## config.mk

```make
export PLATFORM = asap7
export DESIGN_NAME = jtag_master
export DESIGN_NICKNAME = d
export VERILOG_FILES = /design/src/rtl/jtag_pkg.sv /design/src/rtl/jtag_tck_gen.sv /design/src/rtl/jtag_master.sv
export SDC_FILE = /design/constraint.sdc
export NUM_CORES = 1
export LEC_CHECK = 0
export ABC_CLOCK_PERIOD_IN_PS = 630
export BUFFER_PORTS_ARGS = -buffer_cell BUFx2_ASAP7_75t_R
export CAP_MARGIN = 20
export CELL_PAD_IN_SITES_DETAIL_PLACEMENT = 1
export CELL_PAD_IN_SITES_GLOBAL_PLACEMENT = 1
export CORE_MARGIN = 1.2
export CORE_UTILIZATION = 49
export CORNER = WC
export DETAILED_ROUTE_END_ITERATION = 7
export MAX_ROUTING_LAYER = M5
export PLACE_DENSITY_LB_ADDON = 0.1
export SYNTH_ARGS = -nofsm -noshare
export SYNTH_HDL_FRONTEND = slang
export SYNTH_SLANG_ARGS = --single-unit
```

## constraint.sdc

```tcl
# times in ps, capacitances in fF
create_clock -name iClk -period 630 [get_ports iClk]
set_input_delay 31.5 -clock iClk [delete_from_list [all_inputs] [get_ports iClk]]
set_output_delay 31.5 -clock iClk [all_outputs]
set_load 3 [all_outputs]
```

## src/rtl/jtag_pkg.sv

```systemverilog
// jtag_pkg: shared JTAG definitions.
// Holds the TAP state encoding, the master command type codes, the
// instruction codes of the target TAPs and the standard TAP transition rule.
package jtag_pkg;

  localparam int unsigned TapW = 4;
  localparam int unsigned LenW = 6;

  typedef enum logic [TapW-1:0] {
    TestLogicReset = 4'hF,
    RunTestIdle    = 4'hC,
    SelectDr       = 4'h7,
    CaptureDr      = 4'h6,
    ShiftDr        = 4'h2,
    Exit1Dr        = 4'h1,
    PauseDr        = 4'h3,
    Exit2Dr        = 4'h0,
    UpdateDr       = 4'h5,
    SelectIr       = 4'h4,
    CaptureIr      = 4'hE,
    ShiftIr        = 4'hA,
    Exit1Ir        = 4'h9,
    PauseIr        = 4'hB,
    Exit2Ir        = 4'h8,
    UpdateIr       = 4'hD
  } tapState_e;

  typedef enum logic [1:0] {
    CmdDr    = 2'd0,
    CmdIr    = 2'd1,
    CmdReset = 2'd2,
    CmdRsvd  = 2'd3
  } cmdType_e;

  localparam logic [3:0] InstrBypass = 4'b0001;
  localparam logic [3:0] InstrIdcode = 4'b0010;
  localparam logic [3:0] InstrConfig = 4'b0100;

  // Standard IEEE 1149.1 TAP controller transition on a rising TCK.
  function automatic tapState_e tapNext(input tapState_e s, input logic tms);
    tapState_e n;
    unique case (s)
      TestLogicReset: n = tms ? TestLogicReset : RunTestIdle;
      RunTestIdle:    n = tms ? SelectDr       : RunTestIdle;
      SelectDr:       n = tms ? SelectIr       : CaptureDr;
      CaptureDr:      n = tms ? Exit1Dr        : ShiftDr;
      ShiftDr:        n = tms ? Exit1Dr        : ShiftDr;
      Exit1Dr:        n = tms ? UpdateDr       : PauseDr;
      PauseDr:        n = tms ? Exit2Dr        : PauseDr;
      Exit2Dr:        n = tms ? UpdateDr       : ShiftDr;
      UpdateDr:       n = tms ? SelectDr       : RunTestIdle;
      SelectIr:       n = tms ? TestLogicReset : CaptureIr;
      CaptureIr:      n = tms ? Exit1Ir        : ShiftIr;
      ShiftIr:        n = tms ? Exit1Ir        : ShiftIr;
      Exit1Ir:        n = tms ? UpdateIr       : PauseIr;
      PauseIr:        n = tms ? Exit2Ir        : PauseIr;
      Exit2Ir:        n = tms ? UpdateIr       : ShiftIr;
      UpdateIr:       n = tms ? SelectDr       : RunTestIdle;
    endcase
    return n;
  endfunction

endpackage

```

## src/rtl/jtag_tck_gen.sv

```systemverilog
// jtag_tck_gen: TCK divider for the JTAG master.
// Ports: iClk/iTrst clock and async active-low reset; iEn runs the divider;
// oTck divided clock (idles low once disabled); oRise_c/oFall_c are
// single-cycle strobes on the iClk cycle that drives oTck 0->1 / 1->0.
module jtag_tck_gen #(
  parameter int unsigned CLKDIV = 2
) (
  input  logic iClk,
  input  logic iTrst,
  input  logic iEn,
  output logic oTck,
  output logic oRise_c,
  output logic oFall_c
);

  localparam int unsigned CntW = (CLKDIV > 1) ? $clog2(CLKDIV) : 1;

  logic [CntW-1:0] cnt;
  logic            tick;

  assign tick    = iEn && (cnt == CntW'(CLKDIV - 1));
  assign oRise_c = tick & ~oTck;
  assign oFall_c = tick & oTck;

  // Half-period counter; the master keeps iEn high while oTck is high,
  // so disabling always leaves the clock low.
  always_ff @(posedge iClk or negedge iTrst) begin
    if (!iTrst) begin
      cnt  <= '0;
      oTck <= 1'b0;
    end else if (!iEn) begin
      cnt <= '0;
    end else if (tick) begin
      cnt  <= '0;
      oTck <= ~oTck;
    end else begin
      cnt <= cnt + CntW'(1);
    end
  end

endmodule

```

## src/rtl/jtag_master.sv

```systemverilog
// jtag_master: JTAG initiator driving a downstream TAP.
// Ports: iClk/iTrst clock and async active-low reset; iCmd* command
// valid/ready port (type, length, TDI data); oRsp*/iRspReady response port
// with captured TDO; oTck/oTms/oTdi/iTdo JTAG pins; oTapState tracked TAP
// state in the shared encoding.
module jtag_master
  import jtag_pkg::*;
#(
  parameter int unsigned CLKDIV = 2,
  parameter int unsigned MAXLEN = 32
) (
  input  logic              iClk,
  input  logic              iTrst,
  input  logic              iCmdValid,
  output logic              oCmdReady,
  input  logic [1:0]        iCmdType,
  input  logic [5:0]        iCmdLen,
  input  logic [MAXLEN-1:0] iCmdData,
  output logic              oRspValid,
  input  logic              iRspReady,
  output logic [MAXLEN-1:0] oRspData,
  output logic              oTck,
  output logic              oTms,
  output logic              oTdi,
  input  logic              iTdo,
  output logic [3:0]        oTapState
);

  localparam int unsigned ShW = LenW + 1;

  typedef enum logic [2:0] {StInit, StIdle, StPre, StShift, StPost, StRsp} mstState_e;

  mstState_e         state, stateNext;
  tapState_e         tapState, tapStateNext;
  logic [LenW-1:0]   stepCnt, stepCntNext;
  logic [LenW-1:0]   len, lenNext, lenIn;
  logic              isIr, isIrNext, isRst, isRstNext;
  logic [MAXLEN-1:0] dataSr, dataSrNext, cap, capNext, rspData, rspDataNext;
  logic              tms, tmsNext, tdi, tdiNext;
  logic              rspValid, rspValidNext, cmdReady, cmdReadyNext;
  logic [LenW-1:0]   preLen, preOnes;
  logic              tmsBit, tdiBit;
  logic              tckEn, rise, fall;

  jtag_tck_gen #(.CLKDIV(CLKDIV)) uTckGen (
    .iClk    (iClk),
    .iTrst   (iTrst),
    .iEn     (tckEn),
    .oTck    (oTck),
    .oRise_c (rise),
    .oFall_c (fall)
  );

  assign oCmdReady = cmdReady;
  assign oRspValid = rspValid;
  assign oRspData  = rspData;
  assign oTms      = tms;
  assign oTdi      = tdi;
  assign oTapState = tapState;

  // State and datapath registers.
  always_ff @(posedge iClk or negedge iTrst) begin
    if (!iTrst) begin
      state    <= StInit;
      tapState <= TestLogicReset;
      stepCnt  <= '0;
      len      <= '0;
      isIr     <= 1'b0;
      isRst    <= 1'b0;
      dataSr   <= '0;
      cap      <= '0;
      rspData  <= '0;
      tms      <= 1'b1;
      tdi      <= 1'b0;
      rspValid <= 1'b0;
      cmdReady <= 1'b0;
    end else begin
      state    <= stateNext;
      tapState <= tapStateNext;
      stepCnt  <= stepCntNext;
      len      <= lenNext;
      isIr     <= isIrNext;
      isRst    <= isRstNext;
      dataSr   <= dataSrNext;
      cap      <= capNext;
      rspData  <= rspDataNext;
      tms      <= tmsNext;
      tdi      <= tdiNext;
      rspValid <= rspValidNext;
      cmdReady <= cmdReadyNext;
    end
  end

  // Next-state and sequencing. stepCnt indexes the upcoming TCK of the
  // current phase; the falling edge loads its TMS/TDI, the rising edge
  // consumes it. Outside a sequence TMS parks at 1, the first value of
  // every command's walk out of RunTestIdle.
  always_comb begin
    stateNext    = state;
    tapStateNext = tapState;
    stepCntNext  = stepCnt;
    lenNext      = len;
    isIrNext     = isIr;
    isRstNext    = isRst;
    dataSrNext   = dataSr;
    capNext      = cap;
    rspDataNext  = rspData;
    tmsNext      = tms;
    tdiNext      = tdi;
    rspValidNext = rspValid;

    tckEn   = (state inside {StInit, StPre, StShift, StPost}) || oTck;
    preLen  = isRst ? LenW'(6) : (isIr ? LenW'(4) : LenW'(3));
    preOnes = isRst ? LenW'(5) : (isIr ? LenW'(2) : LenW'(1));
    lenIn   = (iCmdLen > LenW'(MAXLEN)) ? LenW'(MAXLEN) : iCmdLen;

    tmsBit = 1'b1;
    tdiBit = 1'b0;
    case (state)
      StInit:  tmsBit = (stepCnt < LenW'(5));
      StPre:   tmsBit = (stepCnt < preOnes);
      StShift: begin
        tmsBit = (stepCnt == len - LenW'(1));
        tdiBit = dataSr[0];
      end
      StPost:  tmsBit = (stepCnt == '0);
      default: ;
    endcase

    if (fall) begin
      tmsNext = tmsBit;
      tdiNext = tdiBit;
    end
    if (rise) begin
      tapStateNext = tapNext(tapState, tms);
    end

    case (state)
      StInit: begin
        if (rise) begin
          if (stepCnt == LenW'(5)) begin
            stateNext   = StIdle;
            stepCntNext = '0;
          end else begin
            stepCntNext = stepCnt + LenW'(1);
          end
        end
      end
      StIdle: begin
        if (iCmdValid && cmdReady) begin
          isRstNext   = iCmdType[1];
          isIrNext    = (iCmdType == CmdIr);
          lenNext     = lenIn;
          dataSrNext  = iCmdData;
          capNext     = '0;
          stepCntNext = '0;
          if (!iCmdType[1] && (lenIn == '0)) begin
            stateNext    = StRsp;
            rspValidNext = 1'b1;
            rspDataNext  = '0;
          end else begin
            stateNext = StPre;
          end
        end
      end
      StPre: begin
        if (rise) begin
          if (stepCnt == preLen - LenW'(1)) begin
            stepCntNext = '0;
            if (isRst) begin
              stateNext    = StRsp;
              rspValidNext = 1'b1;
              rspDataNext  = '0;
            end else begin
              stateNext = StShift;
            end
          end else begin
            stepCntNext = stepCnt + LenW'(1);
          end
        end
      end
      StShift: begin
        if (rise) begin
          // Captured bits enter at the top and are right-aligned at the end.
          capNext    = {iTdo, cap[MAXLEN-1:1]};
          dataSrNext = dataSr >> 1;
          if (stepCnt == len - LenW'(1)) begin
            stateNext   = StPost;
            stepCntNext = '0;
          end else begin
            stepCntNext = stepCnt + LenW'(1);
          end
        end
      end
      StPost: begin
        if (rise) begin
          if (stepCnt == LenW'(1)) begin
            stateNext    = StRsp;
            stepCntNext  = '0;
            rspValidNext = 1'b1;
            rspDataNext  = cap >> (ShW'(MAXLEN) - {1'b0, len});
          end else begin
            stepCntNext = stepCnt + LenW'(1);
          end
        end
      end
      StRsp: begin
        if (iRspReady) begin
          stateNext    = StIdle;
          rspValidNext = 1'b0;
        end
      end
      default: stateNext = StInit;
    endcase

    cmdReadyNext = (stateNext == StIdle) && !rspValidNext;
  end

endmodule

```

== Word-level counts from Yosys, hierarchy flattened ==
Cells that the tools add are included.

* Bits in registers: 123
* Output and inout bits: 41
* Bits of input ports: 45
* Word-level logic and storage cells: 153

* Magnitude comparators: 3
* Shift-type cells: 1
* Add/subtract/negate cells: 5
* Eq/ne operators: 35
* Multiplexer cells: 68
* Reductions and logical operators: 23
* Bitwise operators: 3

{| class="wikitable"
|+ Operators with widths
! operator !! count
|-
| $mux 32 || 11
|-
| $pmux 32 s2 || 2
|-
| $pmux 32 s3 || 1
|-
| $mux 6 || 10
|-
| $mux 3 || 19
|-
| $pmux 4 s12 || 1
|-
| $eq 4x4->1 const B || 8
|-
| $shr 32x7->32 || 1
|-
| $pmux 6 s5 || 1
|-
| $pmux 3 s6 || 1
|-
| $eq 4x3->1 const B || 4
|-
| $mux 2 || 7
|-
| $ne 2x2->1 const B || 7
|-
| $eq 6x6->1 || 2
|-
| $logic_not 6->1 || 2
|-
| $mux 1 || 12
|-
| $eq 4x2->1 const B || 2
|-
| $pmux 1 s4 || 2
|-
| $reduce_and 8->1 || 1
|-
| $sub 6x6->7 const A || 1
|-
| $add 6x1->6 const B || 1
|-
| $eq 3x1->1 const B || 2
|-
| $eq 3x2->1 const B || 2
|-
| $eq 3x3->1 const B || 2
|-
| 28 further kinds || 36
|}

== Longest topological paths before layout ==
* Word-level depth: 9
* Depth in mapped cells: 10
* Gate-level depth less buffers: 7

== Hierarchy ==
From an unflattened synthesis, not the netlist that was laid out.

* Cell total of the unflattened synthesis: 887
* Area, all modules: 120.927 µm²

{| class="wikitable"
|+ By module, submodules not included
! module !! cells each !! area each (µm²) !! times used !! seq. area each (µm²)
|-
| jtag_master || 876 || 119.323 || 1 || 45.869
|-
| jtag_tck_gen || 11 || 1.604 || 1 || 0.758
|}

== Worst setup path before layout ==
No wires, ideal clock.

* Kind: reg-to-reg
* Start: reg state[1]
* End: reg rspData[29] (netlist: oRspData[29])
* Stages on the path, launching flop included: 10
* Setup slack: 93.6 ps
* Library setup time: 33.0 ps
* Path buffers: 3
* Required time: 597.0 ps
* Arrival: 503.4 ps
* Clock period less this slack: 536.4 ps
* Cells stage by stage: DFFASRHQNx1 -> INVx3 -> OR5x1 -> BUFx6f -> OA21x2 -> AOI221x1 -> AND4x2 -> BUFx3 -> AO32x1 -> BUFx3

* Longest elaborated chain between the ends: 7
* Elaborated cells on any way between the ends: 19
* Classes of those cells: eq/ne (11); mux (1); bitwise (1); reduce/logical (6)

{| class="wikitable"
|+ RTL lines
! what !! line !! text
|-
| start: declaration || jtag_master.sv:33 || <nowiki>mstState_e state, stateNext;</nowiki>
|-
| start signal: assignment || jtag_master.sv:64 || <nowiki>state <= StInit;</nowiki>
|-
| start signal: assignment || jtag_master.sv:78 || <nowiki>state <= stateNext;</nowiki>
|-
| $eq 3x2->1 (tied with other cells) || jtag_master.sv:112, jtag_master.sv:138 ||
|-
| $reduce_bool 4->1 || jtag_master.sv:112 || <nowiki>tckEn = (state inside {StInit, StPre, StShift, StPost}) || oTck;</nowiki>
|-
| $logic_or 1x1->1 || jtag_master.sv:112 ||
|-
| $logic_and 1x1->1 || jtag_tck_gen.sv:21 || <nowiki>assign tick = iEn && (cnt == CntW'(CLKDIV - 1));</nowiki>
|-
| $and 1x1->1 || jtag_tck_gen.sv:22 || <nowiki>assign oRise_c = tick & ~oTck;</nowiki>
|-
| $ne 2x2->1 (no source line) || n/a ||
|-
| $reduce_and 8->1 (no source line) || n/a ||
|-
| end signal: assignment || jtag_master.sv:86 || <nowiki>rspData <= rspDataNext;</nowiki>
|-
| end: declaration || jtag_master.sv:38 || <nowiki>logic [MAXLEN-1:0] dataSr, dataSrNext, cap, capNext, rspData, rspDataNext;</nowiki>
|}

Several ways; a longest one is shown, not always the timed one.
A chain may end at the register's enable or synchronous reset.

== Final worst setup path ==
* Start: reg len[0]
* End: reg rspData[13] (netlist: oRspData[13])

* Longest elaborated chain between the ends: 5

{| class="wikitable"
|+ RTL lines
! what !! line !! text
|-
| start: declaration || jtag_master.sv:36 || <nowiki>logic [LenW-1:0] len, lenNext, lenIn;</nowiki>
|-
| start signal: assignment || jtag_master.sv:81 || <nowiki>len <= lenNext;</nowiki>
|-
| $sub 6x6->7 || jtag_master.sv:201 || <nowiki>rspDataNext = cap >> (ShW'(MAXLEN) - {1'b0, len});</nowiki>
|-
| $shr 32x7->32 || jtag_master.sv:201 ||
|-
| $mux 32 || jtag_master.sv:197 || <nowiki>if (stepCnt == LenW'(1)) begin</nowiki>
|-
| $mux 32 || jtag_master.sv:196 || <nowiki>if (rise) begin</nowiki>
|-
| $pmux 32 s3 || jtag_master.sv:138 || <nowiki>case (state)</nowiki>
|}

No other way between the ends. The select of a mux whose other input is x is not followed.

==> out/metrics.csv <==
metric,value,unit
register area share after synthesis,38.9,%
nets,1177,
final worst path period share,94.2,%
"count leader, synth",DFFASRHQNx1,
Synth top area share,38.9,%
grt total ovfl,0,
CP Class,register to register,
Critical Path Source Type,register,
cell leakage power,1480,nW
n_diodes,0,
initial drt markers,311,
Critical Path Fanout Max,79,
DP Worst Slack,27.4,ps
# DRC,0,
CTS buffer count,17,
Arrival @ worst endpoint,706,ps
WL final,2880,um
CTS tree,done,
# Max-Cap Violations,0,
die span in y,18.0,um
most common library cells after synthesis,"DFFASRHQNx1 (123), INVx1 (87), OA211x2 (81)",
maximum VDD drop,0.00320,V
post-synth top area cell,DFFASRHQNx1,
Avg Vias per Cell,7.55,
Final Hold Violating Endpoints,0,
post-route design area,143,um2
First-pass DRT Iterations,4,
total setup buffers inserted after CTS,0,
DRT M2 WL,1140,um
final setup fails,0,
#FFs+latches synth,123,
Die X,18.0,um
DP Wirelength,1960,um
Post-Route Setup TNS,0,ps
required time worst endpoint,743,ps
WL/cell,2.29,um
Initial Util,50.1,%
first-pass GRT wire length,4590,um
Fmax,1690,MHz
post-route setup slack,36.7,ps
final slew viol count,0,
power per cell area,6700,nW/um2
All-Layer GR Usage,14.1,%
worst hold slack,8.22,ps
Hold WC Path Type,input pin to register,
r2r worst-path depth,8,
Worst-Margin Slew,192,ps
Netlist cell types,41,
Layout Utilization,59.5,%
Syn Inst Count,880,
largest net degree at the start of global routing,80,
Die Area,325,um2
Clk Tree Root Cell,BUFx4,
# IOs,86,
synthesis-to-finish area growth,18.9,%
I/O Buffers,85,
Clock transition at path regs,25,ps
unrepaired setup endpoints after global routing,false,
DP Area,129,um2
Post-synth ARST share,100,%
status,"finished, final reports clean",
clock tree buffer depth,2,
relative slew slack,40.0,%
hold path cells,6,
FP Rows,57,
Syn. warnings,1,
clk sinks,123,
post-route ant nets,0,
number of global-route vias before repair,8760,
layout cell share with drive strength beyond 1,40.2,%
worst-skew pair later-pin latency,128,ps
M3 routed WL,1450,um
post-layout min period,593,ps
GPL Wtd Cong,0.640,
Synth area leaders,"DFFASRHQNx1 (39%), OA211x2 (7.9%), NAND2x1 (5.2%)",
DR WL M4,226,um
CP Capture Type,register,
Core Area,239,um2
Main synth FF type,DFFASRHQNx1,
Vias,9505,
Layout Skew,12.4,ps
synthesized area,120,um2
# H-tree levels,4,
mean post-synth cell area,0.136,um2
==> cell families (layout without fill, tap and decap cells) <==
logic type | after synthesis | count (layout) | share of synthesized area (%)
and+or+nand+nor | 218 | 218 | 16.8
DFF | 123 | 123 | 38.9
other | 1 | 123 | 0.0365
xor gates and xnor gates | 18 | 18 | 2.42
AOI/OAI and AO/OA | 335 | 335 | 32.1
buffers and inverters | 185 | 328 | 9.80
==> power by group <==
group / switching [mW] / internal, mW
clock network: 0.0932 / 0.101
registers: 0.0487 / 0.227
logic: 0.258 / 0.226
total: 0.399 / 0.554
==> metrics by stage <==
step | std cells | power [mW]
final | 1259 | 0.955
after global routing | 1259 | 0.993
after CTS | 1259 | 0.953
after detailed placement | 1134 | 0.750
after global placement | 1134 | 0.746
after floorplan | 1002 | 0.689
==> registers in the layout, summed over array words and instances (netlist names), 3 cells and up <==
signal     cells
state          3
oRspData      32
cap           32
len            6
oTapState      4
stepCnt        6
dataSr        32
==> cells in the final DEF, fill, tap and decap left out, types with 5 or more instances in the layout <==
| cell | instances |
|---|---|
| AND2x2 | 40 |
| AND3x1 | 27 |
| AND4x1 | 6 |
| AO21x1 | 66 |
| AO221x1 | 16 |
| AO22x1 | 13 |
| AO32x1 | 43 |
| AOI211x1 | 5 |
| AOI21x1 | 35 |
| BUFx10 | 16 |
| BUFx2 | 198 |
| DFFASRHQNx1 | 123 |
| INVx1 | 87 |
| NAND2x1 | 71 |
| NOR2x1 | 16 |
| OA211x2 | 81 |
| OA21x2 | 46 |
| OAI21x1 | 8 |
| OAI22x1 | 10 |
| OR2x2 | 16 |
| OR3x1 | 18 |
| OR4x1 | 11 |
| TIEHIx1 | 123 |
| XNOR2x2 | 13 |
| XOR2x2 | 5 |
==> path summary, 6_finish.rpt <==
| path | start | to | slack (ps) |
|---|---|---|---|
| setup / recovery | len[0] | oRspData[13] | 37 |
| hold / removal | iCmdType[1] | isIr | 8 |
| setup reg to reg | len[0] | oRspData[13] | 37 |
| hold reg to reg | cap[31] | cap[30] | 80 |
| max in group asynchronous | iTrst | oTapState[3] | 504 |
| min in group asynchronous | iTrst | uTckGen.cnt | 20 |
==> worst max-delay path, stage by stage (launching register included) <==
cell and delay, ps:
DFFASRHQNx1 123, BUFx6f 91, NAND2x1 41, OA211x2 70, AO21x1 40, AO32x1 53
OR2x2 36, OA211x2 52, OA22x2 40
==> per-layer routing <==
metal  track usage (%)  share of wire, %
M2                26.2                40
M3                22.1                50
M4                2.22               7.8
M5                2.40               2.3
M6                   -                 0
M7                   -                 0
==> final cells by class <==
type | instances | area [um2]
multi-input cells | 571 | 61.4
well taps | 114 | 3.32
clock inverters | 15 | 2.89
inverters | 88 | 3.88
clock buffers | 17 | 3.37
fillers | 1761 | 96.8
tie cells | 123 | 5.38
repair buffers | 208 | 15.6
flip-flops and latches | 123 | 46.6
==> timing repair <==
action                                 CTS  global route
setup endpoints to repair                0             1
hold buffers                            93             0
endpoints found under the hold margin  108             0
(Power assumes the default switching activity.)
